--- config.mk ---
export PLATFORM = ihp-sg13g2
export DESIGN_NAME = rr_sel_mux_flat
export DESIGN_NICKNAME = d
export VERILOG_FILES = /design/src/rtl/rr_sel_mux_if.sv /design/src/rtl/rr_sel_mux.sv /design/src/flat_wrapper.sv
export SDC_FILE = /design/constraint.sdc
export NUM_CORES = 1
export LEC_CHECK = 0
export CELL_PAD_IN_SITES_DETAIL_PLACEMENT = 1
export CELL_PAD_IN_SITES_GLOBAL_PLACEMENT = 2
export CORE_MARGIN = 20
export CORE_UTILIZATION = 33
export DETAILED_ROUTE_END_ITERATION = 10
export DONT_BUFFER_PORTS = 1
export PLACE_DENSITY = 0.82
export SLEW_MARGIN = 20
export SYNTH_ARGS = -nofsm -noshare
export SYNTH_HDL_FRONTEND = slang
export SYNTH_SLANG_ARGS = --single-unit
--- constraint.sdc ---
create_clock -name clk -period 1.1 [get_ports clk]
set_input_delay 0 -clock clk [delete_from_list [all_inputs] [get_ports clk]]
set_output_delay 0 -clock clk [all_outputs]
set_load 0.05 [all_outputs]
--- src/rtl/rr_sel_mux_if.sv ---
`default_nettype none
// ============================================================================
//  Module      : rr_sel_mux_if
//  Description : Handshake/data bundle between N producers, the rr_sel_mux
//                arbiter and its single consumer.
//  Revision    : 1.0  initial release
// ============================================================================
interface rr_sel_mux_if #(
   parameter int WIDTH = 8,
   parameter int NCH   = 4
);
   localparam int SELW = $clog2(NCH);

   logic                   mode;
   logic [SELW-1:0]        sel;
   logic [NCH-1:0]         in_valid;
   logic [NCH*WIDTH-1:0]   in_data;
   logic [NCH-1:0]         in_ready;
   logic                   out_valid;
   logic [WIDTH-1:0]       out_data;
   logic [SELW-1:0]        out_chan;
   logic                   out_ready;

   // Producer/consumer side: drives requests and consumer ready
   modport master (
      output mode, sel, in_valid, in_data, out_ready,
      input  in_ready, out_valid, out_data, out_chan
   );

   // Arbiter side
   modport slave (
      input  mode, sel, in_valid, in_data, out_ready,
      output in_ready, out_valid, out_data, out_chan
   );
endinterface
`default_nettype wire

--- src/rtl/rr_sel_mux.sv ---
`default_nettype none
// ============================================================================
//  Module      : rr_sel_mux
//  Description : N-channel select/arbitration multiplexer with valid/ready
//                on every input and a one-beat registered output. Fixed mode
//                picks the channel named by sel; round-robin mode rotates
//                among valid channels starting at a rotating pointer.
//  Revision    : 1.0  initial release
// ============================================================================
module rr_sel_mux #(
   parameter int WIDTH = 8,
   parameter int NCH   = 4
) (
   input  wire logic    clk,
   input  wire logic    rst,
   rr_sel_mux_if.slave  bus
);
   localparam int SELW       = $clog2(NCH);
   localparam int C_SEL_SPAN = 2 ** SELW;

   // ---------------------------------------------------------------------
   // Registered state
   // ---------------------------------------------------------------------
   logic                out_valid_q, out_valid_d;
   logic [WIDTH-1:0]    out_data_q,  out_data_d;
   logic [SELW-1:0]     out_chan_q,  out_chan_d;
   logic [SELW-1:0]     ptr_q,       ptr_d;

   // ---------------------------------------------------------------------
   // Combinational arbitration signals
   // ---------------------------------------------------------------------
   logic [C_SEL_SPAN-1:0] w_valid_pad;
   logic                  w_fix_vld;
   logic                  w_rr_vld;
   logic [SELW-1:0]       w_rr_idx;
   logic [SELW:0]         w_rr_pos;
   logic                  w_grant_vld;
   logic [SELW-1:0]       w_grant_idx;
   logic                  w_load_en;
   logic                  w_xfer;
   logic [NCH-1:0]        w_in_ready;
   logic [WIDTH-1:0]      w_grant_data;

   // Valid vector padded to the full select range so that an out-of-range
   // sel (possible when NCH is not a power of two) reads as "not valid".
   always_comb begin
      w_valid_pad          = '0;
      w_valid_pad[NCH-1:0] = bus.in_valid;
   end

   // Fixed mode: grant only if the selected channel exists and is valid.
   assign w_fix_vld = w_valid_pad[bus.sel];

   // Round-robin search: first valid channel at or after ptr, wrapping.
   always_comb begin
      w_rr_vld = 1'b0;
      w_rr_idx = '0;
      w_rr_pos = '0;
      for (int k = 0; k < NCH; k++) begin
         w_rr_pos = {1'b0, ptr_q} + (SELW+1)'(k);
         if (w_rr_pos >= (SELW+1)'(NCH)) begin
            w_rr_pos = w_rr_pos - (SELW+1)'(NCH);
         end
         if (!w_rr_vld && bus.in_valid[w_rr_pos[SELW-1:0]]) begin
            w_rr_vld = 1'b1;
            w_rr_idx = w_rr_pos[SELW-1:0];
         end
      end
   end

   // Mode chooses which arbiter result is live this cycle.
   always_comb begin
      if (bus.mode) begin
         w_grant_vld = w_rr_vld;
         w_grant_idx = w_rr_idx;
      end else begin
         w_grant_vld = w_fix_vld;
         w_grant_idx = bus.sel;
      end
   end

   // The output register can take a beat when empty or being drained now.
   assign w_load_en = !out_valid_q || bus.out_ready;
   assign w_xfer    = !rst && w_load_en && w_grant_vld;

   // One-hot ready toward the granted producer only.
   always_comb begin
      w_in_ready = '0;
      for (int i = 0; i < NCH; i++) begin
         w_in_ready[i] = w_xfer && (w_grant_idx == SELW'(i));
      end
   end

   // Data of the granted channel.
   always_comb begin
      w_grant_data = '0;
      for (int i = 0; i < NCH; i++) begin
         if (w_grant_idx == SELW'(i)) begin
            w_grant_data = bus.in_data[i*WIDTH +: WIDTH];
         end
      end
   end

   // Next state of the output register and round-robin pointer.
   always_comb begin
      out_valid_d = out_valid_q;
      out_data_d  = out_data_q;
      out_chan_d  = out_chan_q;
      ptr_d       = ptr_q;
      if (w_load_en) begin
         out_valid_d = w_grant_vld;
         if (w_grant_vld) begin
            out_data_d = w_grant_data;
            out_chan_d = w_grant_idx;
            if (bus.mode) begin
               ptr_d = (w_grant_idx == SELW'(NCH-1)) ? '0
                                                     : w_grant_idx + SELW'(1);
            end
         end
      end
   end

   // State register with synchronous reset; a held beat is discarded.
   always_ff @(posedge clk) begin
      if (rst) begin
         out_valid_q <= 1'b0;
         out_data_q  <= '0;
         out_chan_q  <= '0;
         ptr_q       <= '0;
      end else begin
         out_valid_q <= out_valid_d;
         out_data_q  <= out_data_d;
         out_chan_q  <= out_chan_d;
         ptr_q       <= ptr_d;
      end
   end

   assign bus.in_ready  = w_in_ready;
   assign bus.out_valid = out_valid_q;
   assign bus.out_data  = out_data_q;
   assign bus.out_chan  = out_chan_q;

   // At most one producer is accepted, and only a producer that is valid.
   a_ready_onehot: assert property (@(posedge clk) disable iff (rst)
      $onehot0(bus.in_ready));
   a_ready_implies_valid: assert property (@(posedge clk) disable iff (rst)
      (bus.in_ready & ~bus.in_valid) == '0);

endmodule
`default_nettype wire

--- src/flat_wrapper.sv ---
// flat-port wrapper written by rule: the top's interface ports become plain ports
module rr_sel_mux_flat 
#(
   parameter int WIDTH = 8,
   parameter int NCH   = 4
)
  (clk, rst, bus_mode, bus_sel, bus_in_valid, bus_in_data, bus_out_ready, bus_in_ready, bus_out_valid, bus_out_data, bus_out_chan);
  rr_sel_mux_if #(.WIDTH(WIDTH), .NCH(NCH)) bus_i ();
  input  wire logic clk;
  input  wire logic rst;
  input wire logic [$bits(bus_i.mode)-1:0] bus_mode;
  input wire logic [$bits(bus_i.sel)-1:0] bus_sel;
  input wire logic [$bits(bus_i.in_valid)-1:0] bus_in_valid;
  input wire logic [$bits(bus_i.in_data)-1:0] bus_in_data;
  input wire logic [$bits(bus_i.out_ready)-1:0] bus_out_ready;
  output wire logic [$bits(bus_i.in_ready)-1:0] bus_in_ready;
  output wire logic [$bits(bus_i.out_valid)-1:0] bus_out_valid;
  output wire logic [$bits(bus_i.out_data)-1:0] bus_out_data;
  output wire logic [$bits(bus_i.out_chan)-1:0] bus_out_chan;
  assign bus_i.mode = bus_mode;
  assign bus_i.sel = bus_sel;
  assign bus_i.in_valid = bus_in_valid;
  assign bus_i.in_data = bus_in_data;
  assign bus_i.out_ready = bus_out_ready;
  assign bus_in_ready = bus_i.in_ready;
  assign bus_out_valid = bus_i.out_valid;
  assign bus_out_data = bus_i.out_data;
  assign bus_out_chan = bus_i.out_chan;
  rr_sel_mux #(.WIDTH(WIDTH), .NCH(NCH)) u_core (.clk(clk), .rst(rst), .bus(bus_i));
endmodule
# Word-level counts from Yosys, hierarchy flattened
# Index checks and enable logic that the tools add are counted.
[word_totals]
register_bits = 13
mem_count = 0
mem_bits_rw = 0
latch_bits = 0
elab_cells = 71
out_inout_bits = 15
romBits = 0
input_bits = 42
[classes]
n_eq_ne = 3
multipliers = 0
addsub = 8
n_bitwise = 0
div = 0
n_reduce_logical = 18
n_shift = 0
n_mux = 29
magnitude_cmp = 9
[ops]
columns = ["op", "count"]
rows = [
  ["8-bit two-way mux", 4],
  ["2-bit two-way mux", 10],
  ["2-bit by 3-bit less-than comparator with 1-bit output, second input constant", 5],
  ["1-bit binary-select mux with 2-bit select", 5],
  ["1-bit two-way mux", 10],
  ["3-bit greater-or-equal comparator, second input constant", 3],
  ["1-bit logical AND", 9],
  ["2-bit by 1-bit subtractor with 2-bit output, second input constant", 4],
  ["2-bit by 2-bit adder with 3-bit output, second input constant", 2],
  ["1-bit logical NOT", 5],
  ["2-bit equality test, second input constant", 2],
  ["2-bit by 1-bit adder with 3-bit output, second input constant", 1],
  ["2-bit by 3-bit greater-or-equal comparator with 1-bit output, second input constant", 1],
  ["3-bit AND reduction", 1],
  ["2-bit by 1-bit adder with 2-bit output, second input constant", 1],
  ["2-bit by 1-bit equality test with 1-bit output, second input constant", 1],
  ["2-bit logical NOT", 1],
  ["2-bit AND reduction", 1],
  ["1-bit logical OR", 1],
]

# Depth between registers and ports, before layout
# Gate-level depths: netlist of run 1.
[depth]
ltp_word = 20
depth_mapped = 9
mapped_depth_nobuf = 7

# Worst setup path before layout of run 1
# Ideal clock, no wire load.
[synth_path]
path_kind = "reg2out"
startpoint = "reg u_core.ptr_q[1]"
endpoint = "out bus_in_ready[0]"
stages_incl_launch_ff = 7
setup_slack_ns = -0.338
arrival_ns = 1.438
path_cell_list = "dfrbpq_1 nand2_1 a221oi_1 a221oi_1 buf_4 buf_16 nor4_1"
[synth_between]
elab_chain_cells = 17
elab_cells_between_ends = 42
[synth_rtl]
columns = ["element", "line_no", "rtl"]
rows = [
  ["start, declared", "rr_sel_mux.sv:27", "logic [SELW-1:0] ptr_q, ptr_d;"],
  ["start signal, assigned", "rr_sel_mux.sv:134", "ptr_q <= ptr_d;"],
  ["parallel branches: the longest is 16 deep, another holds 2-bit by 1-bit adder with 3-bit output", "-", ""],
  ["1-bit logical AND (*)", "rr_sel_mux.sv:90", "w_in_ready[i] = w_xfer && (w_grant_idx == SELW'(i));"],
  ["end, declared", "flat_wrapper.sv:16", "output wire logic [$bits(bus_i.in_ready)-1:0] bus_in_ready;"],
]
# Mark *: on every way between the ends. The select of a mux whose other input is x is not followed.

# Worst setup path in the final report of run 1
[layout_path]
startpoint = "reg u_core.ptr_q[1]"
endpoint = "reg u_core.out_data_q[7] (netlist: u_core.bus.out_data[7])"
[layout_between]
elab_chain_cells = 20
elab_cells_between_ends = 48
[layout_rtl]
columns = ["element", "line_no", "rtl"]
rows = [
  ["parallel branches: the longest is 20 deep, another holds 2-bit by 1-bit adder with 3-bit output", "-", ""],
  ["end signal, assigned", "rr_sel_mux.sv:132", "out_data_q <= out_data_d;"],
  ["end, declared", "rr_sel_mux.sv:25", "logic [WIDTH-1:0] out_data_q, out_data_d;"],
]
# Parallel ways; which one is timed is not known. The select of a mux whose other input is x is not followed.
# A chain may end at the register's enable or synchronous reset.

==> results of run 1 <==
==> worst max-delay path: cells and delay by family (launching register included) <==
kind / cells / cell delay [ps]
compound gates: 4 / 630
flops: 1 / 210
mux: 1 / 130
simple gates: 1 / 70
buf+inv: 3 / 280
==> synth_stat cells, types with 2 or more instances <==
| cell | number |
|---|---|
| dfrbpq_1 | 13 |
| mux4_1 | 2 |
| nand3_1 | 3 |
| nor4_1 | 6 |
| nor2_2 | 7 |
| a21oi_1 | 12 |
| nor2_1 | 10 |
| buf_1 | 4 |
| nand4_1 | 2 |
| nand2_2 | 2 |
| a21oi_2 | 3 |
| o21ai_1 | 8 |
| nor2b_1 | 3 |
| inv_1 | 10 |
| nand2b_1 | 3 |
| a21o_1 | 2 |
| and2_1 | 2 |
| mux2_1 | 7 |
| nand2_1 | 14 |
| a221oi_1 | 9 |
| buf_2 | 2 |
==> sequential cells by signal, summed over array words and instances, names as in the netlist <==
signal	count
u_core.bus.out_valid	1
u_core.bus.out_chan	2
u_core.bus.out_data	8
u_core.ptr_q	2
==> cells by family (layout without fill, tap and decap cells) <==
family / Yosys count / in the layout / share of synthesized area
compound gates: 34 / 34 / 0.196
xor+xnor: 1 / 1 / 0.00746
buf+inv: 20 / 79 / 0.101
flops: 13 / 13 / 0.327
mux: 9 / 9 / 0.104
other cells: 1 / 13 / 0.00373
simple gates: 56 / 56 / 0.260
==> final timing paths <==
| check | endpoint | slack (ps) | cells past startpoint |
|---|---|---|---|
| max | u_core.bus.out_data[7] | -360 | 9 |
| min | u_core.ptr_q[1] | 50 | 3 |
| max reg2reg | u_core.bus.out_data[7] | -360 | 9 |
| min reg2reg | u_core.bus.out_data[1] | 320 | 2 |
==> final cells by class <==
type / instances / area [µm²] / share of cell area
multi-input cells: 100 / 1170 / 0.404
clock buffers: 3 / 43.5 / 0.0150
flip-flops and latches: 13 / 640 / 0.221
repair buffers: 64 / 869 / 0.299
clock inverters: 1 / 5.44 / 0.00188
inverters: 11 / 76.2 / 0.0263
tie cells: 13 / 94.3 / 0.0325
==> power breakdown <==
| group | switching (W) | total [W] | internal (W) |
|---|---|---|---|
| clock | 0.000117 | 0.000221 | 0.000104 |
| sequential | 0.0000381 | 0.000742 | 0.000704 |
| combinational | 0.000290 | 0.000589 | 0.000298 |
==> timing repair <==
action	in CTS	in global routing
gates resized for setup	21	6
hold buffers	10	0
pin swaps	12	11
setup buffers	13	4
endpoints found under the setup margin	15	16
hold endpoints to repair	13	0
==> per-stage QoR <==
| step | setup TNS [ps] | util | std cells | instance area [µm²] | hold slack (ps) |
|---|---|---|---|---|---|
| final | -4010 | 0.530 | 205 | 2900 | 54.0 |
| after global routing | -5320 | 0.530 | 205 | 2900 | 70.0 |
| after CTS | -3570 | 0.515 | 200 | 2830 | 54.1 |
| after detailed placement | -2490 | 0.429 | 175 | 2350 | 67.0 |
| after global placement | -1300 | 0.429 | 175 | 2350 | 64.8 |
| after floorplan | -414 | - | 146 | 2090 | 115 |
==> routing by layer <==
metal | global-route usage | part of all wire | up-vias
Metal1 | - | - | 614
Metal2 | 0.166 | 0.60 | 537
Metal3 | 0.0854 | 0.39 | 12
Metal4 | 0 | 0.0074 | 0
Metal5 | 0 | 0 | -
==> flow_metrics.py, run 1 <==
metrics = {
    "worst_setup_path": {
        "crit_fanout": 4,
        "cp-end-kind": "flop",
        "r2r_start": "u_core.ptr_q[1]",
        "crit_slowest_cell": "a221oi_1",
        "critPathMaxStageDelay_ps": 220,
        "cp-startpoint": "u_core.ptr_q[1]",
        "arrival_ps": 1490,
        "required_ps": 1130,
        "worstPathCellList": "nand2_2, a221oi_1, a221oi_1, buf_8, buf_8, buf_8, mux2_1, o21ai_1, a221oi_1",
        "crit_type": "reg -> reg",
        "startpoint_type": "flop",
    },
    "logic_synthesis": {
        "yosys_most_used_dff": "dfrbpq_1",
        "yosysTopAreaCell": "dfrbpq_1",
        "synth_seq_cells": 13,
        "yosys_warnings": 1,
        "syn_inst": 134,
        "synth_seq_area_share": 0.327,
        "avgSynthCellArea_um2": 14.5,
        "netlist_area_um2": 1950,
        "synth_top_area_frac": 0.327,
        "yosysUniqueCellTypes": 31,
        "synthTopCellsByArea": "dfrbpq_1 (33%), a221oi_1 (6.7%), mux2_1 (6.5%)",
    },
    "routing": {
        "drt-metal2-wl_um": 3670,
        "drc": 0,
        "ant_nets": 0,
        "wl_metal3_um": 2380,
        "drtPass1Iterations": 4,
        "wl_metal4_um": 45,
        "via_count": 1163,
        "wl_per_cell_um": 29.7,
        "drtIter0Drc": 90,
        "wl_um": 6090,
        "via_per_inst": 5.67,
    },
    "grt": {
        "grt_pass1_vias": 1282,
        "grt_pass1_wl_um": 9260,
        "grt_max_degree": 14,
        "grt_usage": 0.0601,
        "antenna_found_initial": 0,
        "gr-total-overflow": 0,
    },
    "min_path": {
        "hp-class": "in -> reg",
        "min-delay-start": "bus_mode",
    },
    "clocking": {
        "numClockSinks": 13,
        "clk_path_buf_depth": 2,
        "clock_latency_ps": 180,
        "cts-buffers-inserted": 3,
        "cts_root_buf": "buf_4",
        "clk_pin_slew_ps": 50,
        "htreeDepth": 1,
        "cts_tree": "built",
    },
    "placement": {
        "place_ws_ps": -254,
        "port_buffers": 0,
        "globalplace.congestion": 0.567,
        "dp_hpwl_um": 4420,
    },
    "power": {
        "leakage_nw": 162,
        "p_per_area_nw_per_um2": 535,
        "peakVddDrop_mv": 3.05,
        "p_total_w": 0.00155,
    },
    "die": {
        "core_area_um2": 5480,
        "rows": 19,
        "die_area_um2": 13600,
        "ioPinCount": 57,
        "die-width_um": 117,
        "well_tap_count": 0,
        "die_height_um": 117,
        "start_util": 0.355,
    },
    "cells_and_area": {
        "drive_above_1_share": 0.259,
        "fillCellCount": 393,
        "n_antenna_cell": 0,
        "final_cell_mix": "buf_1 (32), buf_8 (16), tiehi (13), nand2_1 (12), dfrbpq_1 (11)",
        "syn_to_final_growth_pct": 49.3,
        "layout.nets": 248,
        "mostFrequentLayoutCell": "buf_1",
    },
    "timing": {
        "final.period_utilization": 1.33,
        "skew_ps": 1.71,
        "max_slew_margin": 0.902,
        "rsz0062_at_grt": "true",
        "finalSetupViolCount": 15,
        "finalWorstSetupSlack_ps": -362,
        "final_max_slew_viol_count": 0,
        "drv_fanout": 0,
        "tightest_slew_ps": 246,
        "hold_violations": 0,
        "clock.fmax_mhz": 684,
        "period_minus_slack_ps": 1460,
    },
    "run_status": {
        "status": "finished, violations left",
        "violations": "setup timing",
    },
    "job": {
        "maxCapViolCount": 0,
    },
}
Note: power is estimated with default switching activity, not from simulation.
==> run 2, diff against run 1 <==
--- a/config.mk
+++ b/config.mk
@@ -5,10 +5,12 @@
 export SDC_FILE = /design/constraint.sdc
 export NUM_CORES = 1
 export LEC_CHECK = 0
+export ABC_AREA = 1
+export ABC_CLOCK_PERIOD_IN_PS = 1100
 export CELL_PAD_IN_SITES_DETAIL_PLACEMENT = 1
 export CELL_PAD_IN_SITES_GLOBAL_PLACEMENT = 2
 export CORE_MARGIN = 20
-export CORE_UTILIZATION = 33
+export CORE_UTILIZATION = 31
 export DETAILED_ROUTE_END_ITERATION = 10
 export DONT_BUFFER_PORTS = 1
 export PLACE_DENSITY = 0.82
==> flow_metrics.py, run 2 <==
metrics = {
    "run_status": {
        "status": "finished, violations left",
        "violations": "setup timing",
    },
    "die": {
        "die-width_um": 124,
        "core_area_um2": 6670,
        "die_height_um": 124,
        "start_util": 0.330,
        "well_tap_count": 0,
        "rows": 21,
        "ioPinCount": 57,
        "die_area_um2": 15400,
    },
    "cells_and_area": {
        "largest_reg_flops": 8,
        "layout.nets": 327,
        "n_antenna_cell": 0,
        "fillCellCount": 516,
        "finalInstanceArea_um2": 3260,
        "syn_to_final_growth_pct": 48.3,
        "final_cell_mix": "buf_1 (46), nand3_1 (32), nand2_1 (24), nand2_2 (19)",
        "drive_above_1_share": 0.282,
        "mostFrequentLayoutCell": "buf_1",
    },
    "timing": {
        "rsz0062_at_grt": "true",
        "finalSetupViolCount": 17,
        "final_max_slew_viol_count": 0,
        "tightest_slew_ps": 229,
        "drv_fanout": 0,
        "max_slew_margin": 0.909,
        "period_minus_slack_ps": 1640,
        "skew_ps": 7.15,
        "finalWorstSetupSlack_ps": -537,
        "final.period_utilization": 1.49,
        "hold_violations": 0,
        "clock.fmax_mhz": 611,
    },
    "power": {
        "p_per_area_nw_per_um2": 583,
        "leakage_nw": 202,
        "peakVddDrop_mv": 5.22,
        "p_total_w": 0.00190,
    },
    "worst_setup_path": {
        "crit_type": "reg -> reg",
        "cp-end-kind": "flop",
        "r2r_start": "u_core.ptr_q[0]",
        "crit_fanout": 5,
        "crit_slowest_cell": "dfrbpq_2",
        "crit_top_cell": "nand2_2",
        "critPathMaxStageDelay_ps": 230,
        "crit_buf_inv": 5,
        "crit_family": "simple AND/OR/NAND/NOR gates",
        "arrival_ps": 1700,
        "cp-startpoint": "u_core.ptr_q[0]",
        "startpoint_type": "flop",
        "required_ps": 1160,
        "worstPathCellList": "buf_1, xnor2_1, nand2_2, inv_2, nor2_2, nand2_2, nand3_1, nand2_2, nand2_2, buf_2, nor2_2, buf_2, buf_8, nand3b_1, nor2b_1",
    },
    "routing": {
        "wl_um": 7500,
        "via_per_inst": 5.51,
        "drtIter0Drc": 107,
        "drc": 0,
        "via_count": 1564,
        "wl_per_cell_um": 26.4,
        "drtPass1Iterations": 4,
        "ant_nets": 0,
    },
    "placement": {
        "place_area_um2": 2770,
        "port_buffers": 0,
        "globalplace.congestion": 0.595,
        "dp_hpwl_um": 5510,
    },
    "min_path": {
        "min-delay-start": "bus_out_ready",
        "hp-class": "in -> reg",
    },
    "logic_synthesis": {
        "yosys_most_used_dff": "dfrbpq_1",
        "avgSynthCellArea_um2": 11.1,
        "synthTopCellsByArea": "dfrbpq_1 (29%), nand3_1 (13%), nand2_1 (13%)",
        "synth_most_common_cell": "nand2_1",
        "synth_seq_cells": 13,
        "syn_inst": 198,
        "yosysTopAreaCell": "dfrbpq_1",
        "yosys_warnings": 1,
        "netlist_area_um2": 2200,
        "yosysUniqueCellTypes": 23,
        "ys_top_cells_by_count": "nand2_1 (38), nand3_1 (32), nor2b_1 (24)",
        "synth_seq_area_share": 0.290,
        "synth_top_area_frac": 0.290,
    },
    "clocking": {
        "clock_latency_ps": 190,
        "clk_path_buf_depth": 2,
        "clk_pin_slew_ps": 60,
        "cts-buffers-inserted": 3,
        "cts_tree": "built",
        "htreeDepth": 1,
        "numClockSinks": 13,
        "cts_root_buf": "buf_4",
    },
    "job": {
        "maxCapViolCount": 0,
    },
    "grt": {
        "gr-total-overflow": 0,
        "grt_pass1_wl_um": 10700,
        "grt_usage": 0.0623,
        "grt_max_degree": 10,
        "grt_pass1_vias": 1566,
        "antenna_found_initial": 0,
    },
}
-- run 2: changes by cell type after synthesis, moves of 3 or more --
cell / change
nor2_1: +13
a221oi_1: -9
nand2_2: +3
mux2_1: -7
a21oi_1: +8
nand3_1: +29
nor2b_1: +21
nand2_1: +24
nor2_2: -5
inv_1: +9
nor4_1: -6
a21oi_2: -3
-- run 2: final cells by class --
class                   instances  area, µm²  area share
repair buffers                 75        847       0.260
flip-flops and latches         13        639       0.196
clock inverters                 1       5.44     0.00167
clock buffers                   3       43.5      0.0134
inverters                      20        114      0.0351
tie cells                      13       94.3      0.0289
multi-input cells             159       1520       0.465
-- run 2: logic make-up after synthesis --
kind of cell,Yosys count,synth area share
DFF,13,0.290
xor gates and xnor gates,2,0.0132
and+or+nand+nor,130,0.499
buffers and inverters,25,0.0825
AOI/OAI and AO/OA,27,0.112
other,1,0.00330
-- run 2: worst reg2reg max path: cells and delay by family (launching register included) --
kind	cells	stage delay [ps]
simple gates	9	690
buf+inv	5	420
flops	1	230
xor+xnor	1	160
-- run 2: worst paths after layout --
path                                               end  slack (ps)  cells after the start
worst max register to register         u_core.ptr_q[1]        -540                     15
worst max-delay path                   u_core.ptr_q[1]        -540                     15
worst min-delay path              u_core.bus.out_valid           5                      2
worst min register to register  u_core.bus.out_chan[1]         340                      2
-- run 2: repair_timing --
item | CTS | global route
endpoints found under the hold margin | 9 | 0
resized for setup | 28 | 21
endpoints found under the setup margin | 17 | 17
pin swaps | 14 | 10
hold buffers | 1 | 0
setup buffers | 24 | 4
-- run 2: metrics by stage --
step	hold WS [ps]	setup TNS (ps)	utilization	cells	setup WS [ps]
floorplan	166	-1340	-	210	-149
global placement	60.4	-4630	0.415	258	-350
detailed placement	60.1	-5230	0.415	258	-411
CTS	4.61	-6040	0.473	285	-453
global route	-0.366	-9190	0.489	284	-623
finish	4.94	-7230	0.489	284	-537
-- run 2: power by group --
group,total [W],switching [W],internal (W)
clock network,0.000224,0.000120,0.000104
registers,0.000739,0.0000226,0.000716
logic,0.000939,0.000510,0.000429
-- run 2: per-layer routing --
layer   part of all wire  up-vias  wire length (µm)  GRT usage
Metal1                 -      813                 -          -
Metal2              0.54      717              4040      0.163
Metal3              0.42       34              3180     0.0946
Metal4             0.037        0               281          0
Metal5                 0        -                 0          0
==> run 3, diff against run 2 <==
--- a/config.mk
+++ b/config.mk
@@ -6,14 +6,14 @@
 export NUM_CORES = 1
 export LEC_CHECK = 0
 export ABC_AREA = 1
-export ABC_CLOCK_PERIOD_IN_PS = 1100
+export ABC_CLOCK_PERIOD_IN_PS = 1700
 export CELL_PAD_IN_SITES_DETAIL_PLACEMENT = 1
 export CELL_PAD_IN_SITES_GLOBAL_PLACEMENT = 2
 export CORE_MARGIN = 20
-export CORE_UTILIZATION = 31
+export CORE_UTILIZATION = 34
 export DETAILED_ROUTE_END_ITERATION = 10
 export DONT_BUFFER_PORTS = 1
-export PLACE_DENSITY = 0.82
+export PLACE_DENSITY = 0.86
 export SLEW_MARGIN = 20
 export SYNTH_ARGS = -nofsm -noshare
 export SYNTH_HDL_FRONTEND = slang
==> constraint.sdc (replaced) <==
create_clock -name clk -period 1.7 [get_ports clk]
set_input_delay 0 -clock clk [delete_from_list [all_inputs] [get_ports clk]]
set_output_delay 0 -clock clk [all_outputs]
set_load 0.05 [all_outputs]
==> flow_metrics.py, run 3 (synthesis gave the netlist of run 2 again) <==
metrics = {
    "run_status": {
        "status": "finished clean",
    },
    "placement": {
        "place_area_um2": 2360,
        "dp_hpwl_um": 5080,
        "port_buffers": 0,
        "place_inst": 219,
        "globalplace.congestion": 0.574,
    },
    "worst_setup_path": {
        "worstPathCellList": "buf_1, xnor2_1, buf_2, nor2_2, a21oi_1, nand2_1, nor2b_1, nor2_2, buf_2, buf_1, nand3_1, nand3_1, nor2b_1, nor2b_1",
        "r2r_end": "u_core.bus.out_data[1]",
        "arrival_ps": 1640,
        "crit_type": "reg -> reg",
        "crit_fanout": 8,
        "cp-startpoint": "u_core.ptr_q[0]",
        "critPathMaxStageDelay_ps": 220,
        "crit_slowest_cell": "dfrbpq_2",
        "reg2regPathDepth": 14,
        "r2r_start": "u_core.ptr_q[0]",
        "cp-end-kind": "flop",
        "ff2ff_setup_slack_ps": 120,
        "startpoint_type": "flop",
        "crit_top_cell": "nor2b_1",
        "critPathCapture": "u_core.bus.out_data[1]",
        "required_ps": 1760,
    },
    "routing": {
        "wl_um": 5960,
        "drtIter0Drc": 61,
        "wl_metal4_um": 31,
        "wl_per_cell_um": 25.4,
        "via_per_inst": 5.46,
        "wl_metal3_um": 2980,
        "ant_nets": 0,
        "drt-metal2-wl_um": 2950,
        "via_count": 1282,
        "drc": 0,
        "drtPass1Iterations": 4,
    },
    "power": {
        "p_per_area_nw_per_um2": 398,
        "leakage_nw": 203,
        "peakVddDrop_mv": 2.06,
        "p_total_w": 0.00101,
    },
    "clocking": {
        "cts_root_buf": "buf_4",
        "clk_path_buf_depth": 2,
        "htreeDepth": 1,
        "clock_latency_ps": 180,
        "cts_tree": "built",
        "numClockSinks": 13,
        "cts-buffers-inserted": 3,
        "clk_pin_slew_ps": 50,
    },
    "timing": {
        "drv_fanout": 0,
        "hold_violations": 0,
        "final_max_slew_viol_count": 0,
        "max_slew_margin": 0.899,
        "clock.fmax_mhz": 635,
        "final.period_utilization": 0.927,
        "skew_ps": 6.23,
        "period_minus_slack_ps": 1580,
        "tightest_slew_ps": 253,
        "finalSetupViolCount": 0,
    },
    "min_path": {
        "hp-class": "in -> reg",
        "holdPathStages": 3,
    },
    "die": {
        "die-width_um": 120,
        "die_area_um2": 14500,
        "ioPinCount": 57,
        "well_tap_count": 0,
        "die_height_um": 120,
        "start_util": 0.363,
        "core_area_um2": 6060,
        "rows": 20,
    },
    "grt": {
        "grt_pass1_vias": 1405,
        "gr-total-overflow": 0,
        "grt_pass1_wl_um": 8910,
        "grt_max_degree": 11,
        "antenna_found_initial": 0,
        "grt_usage": 0.0569,
    },
    "job": {
        "maxCapViolCount": 0,
    },
    "cells_and_area": {
        "mostFrequentLayoutCell": "nand2_1",
        "finalInstanceArea_um2": 2540,
        "final_cell_mix": "nand2_1 (37), nand3_1 (32), nor2b_1 (23), nor2_1 (22)",
        "drive_above_1_share": 0.115,
        "multiInputGateArea_um2": 1380,
        "ff_latch_area_um2": 639,
        "largest_reg_flops": 8,
        "syn_to_final_growth_pct": 15.6,
        "fin_cells": 235,
        "fillCellCount": 495,
        "n_antenna_cell": 0,
        "layout.nets": 278,
    },
}
run 3: cell count changes in the layout (fill, tap and decap cells not counted), moves of 7 or more:
cell / change
a21oi_1: +7
a21oi_2: -7
buf_1: -32
buf_8: -14
nand2_1: +13
nand2_2: -13
nor2_1: +8
nor2_2: -8
run 3: worst max-delay path, delay by kind of cell (launching register included):
kind,cells,cell delay [ps]
simple gates,8,560
buf+inv,4,440
flops,1,220
compound gates,1,110
xor+xnor,1,130
run 3: final cells by class:
cell class | instances | area share
Tie cell | 13 | 0.0371
Multi-Input combinational cell | 159 | 0.545
Clock buffer | 3 | 0.0171
Sequential cell | 13 | 0.251
Timing Repair Buffer | 26 | 0.104
Clock inverter | 1 | 0.00214
Inverter | 20 | 0.0435
run 3: what timing repair did:
item	CTS	global route
endpoints found under the setup margin	4	13
hold endpoints to repair	11	0
setup buffers	1	8
hold buffers	2	0
pin swaps	1	2
resized for setup	0	8
run 3: stage by stage:
step                utilization  setup TNS (ps)  setup slack [ps]  hold WS [ps]
finish                    0.419               0               125          45.0
global route              0.419           -2.83             -1.46          41.9
CTS                       0.405               0              26.3          42.0
detailed placement        0.390               0              52.6          60.7
global placement          0.390               0              67.5          61.1
floorplan                     -               0               366           167
run 3: worst min path at each step:
stage	start	to
global route	bus_in_data[2]	u_core.bus.out_data[2]
global placement	rst	u_core.bus.out_valid
CTS	bus_in_data[26]	u_core.bus.out_data[2]
finish	bus_in_data[2]	u_core.bus.out_data[2]
floorplan	bus_out_ready	u_core.bus.out_valid
detailed placement	rst	u_core.bus.out_valid
run 3: routing by layer:
| layer | vias up | GRT usage | share of wire |
|---|---|---|---|
| Metal2 | 561 | 0.127 | 0.50 |
| Metal4 | 0 | 0 | 0.0052 |
| Metal5 | - | 0 | 0 |
| Metal3 | 9 | 0.103 | 0.50 |
| Metal1 | 712 | - | - |
run 3: report_power, final:
| part | internal, W | total (W) | switching (W) |
|---|---|---|---|
| Combinational | 0.000137 | 0.000333 | 0.000196 |
| Sequential | 0.000464 | 0.000542 | 0.0000780 |
| Clock | 0.0000670 | 0.000135 | 0.0000682 |
| Total | 0.000669 | 0.00101 | 0.000342 |
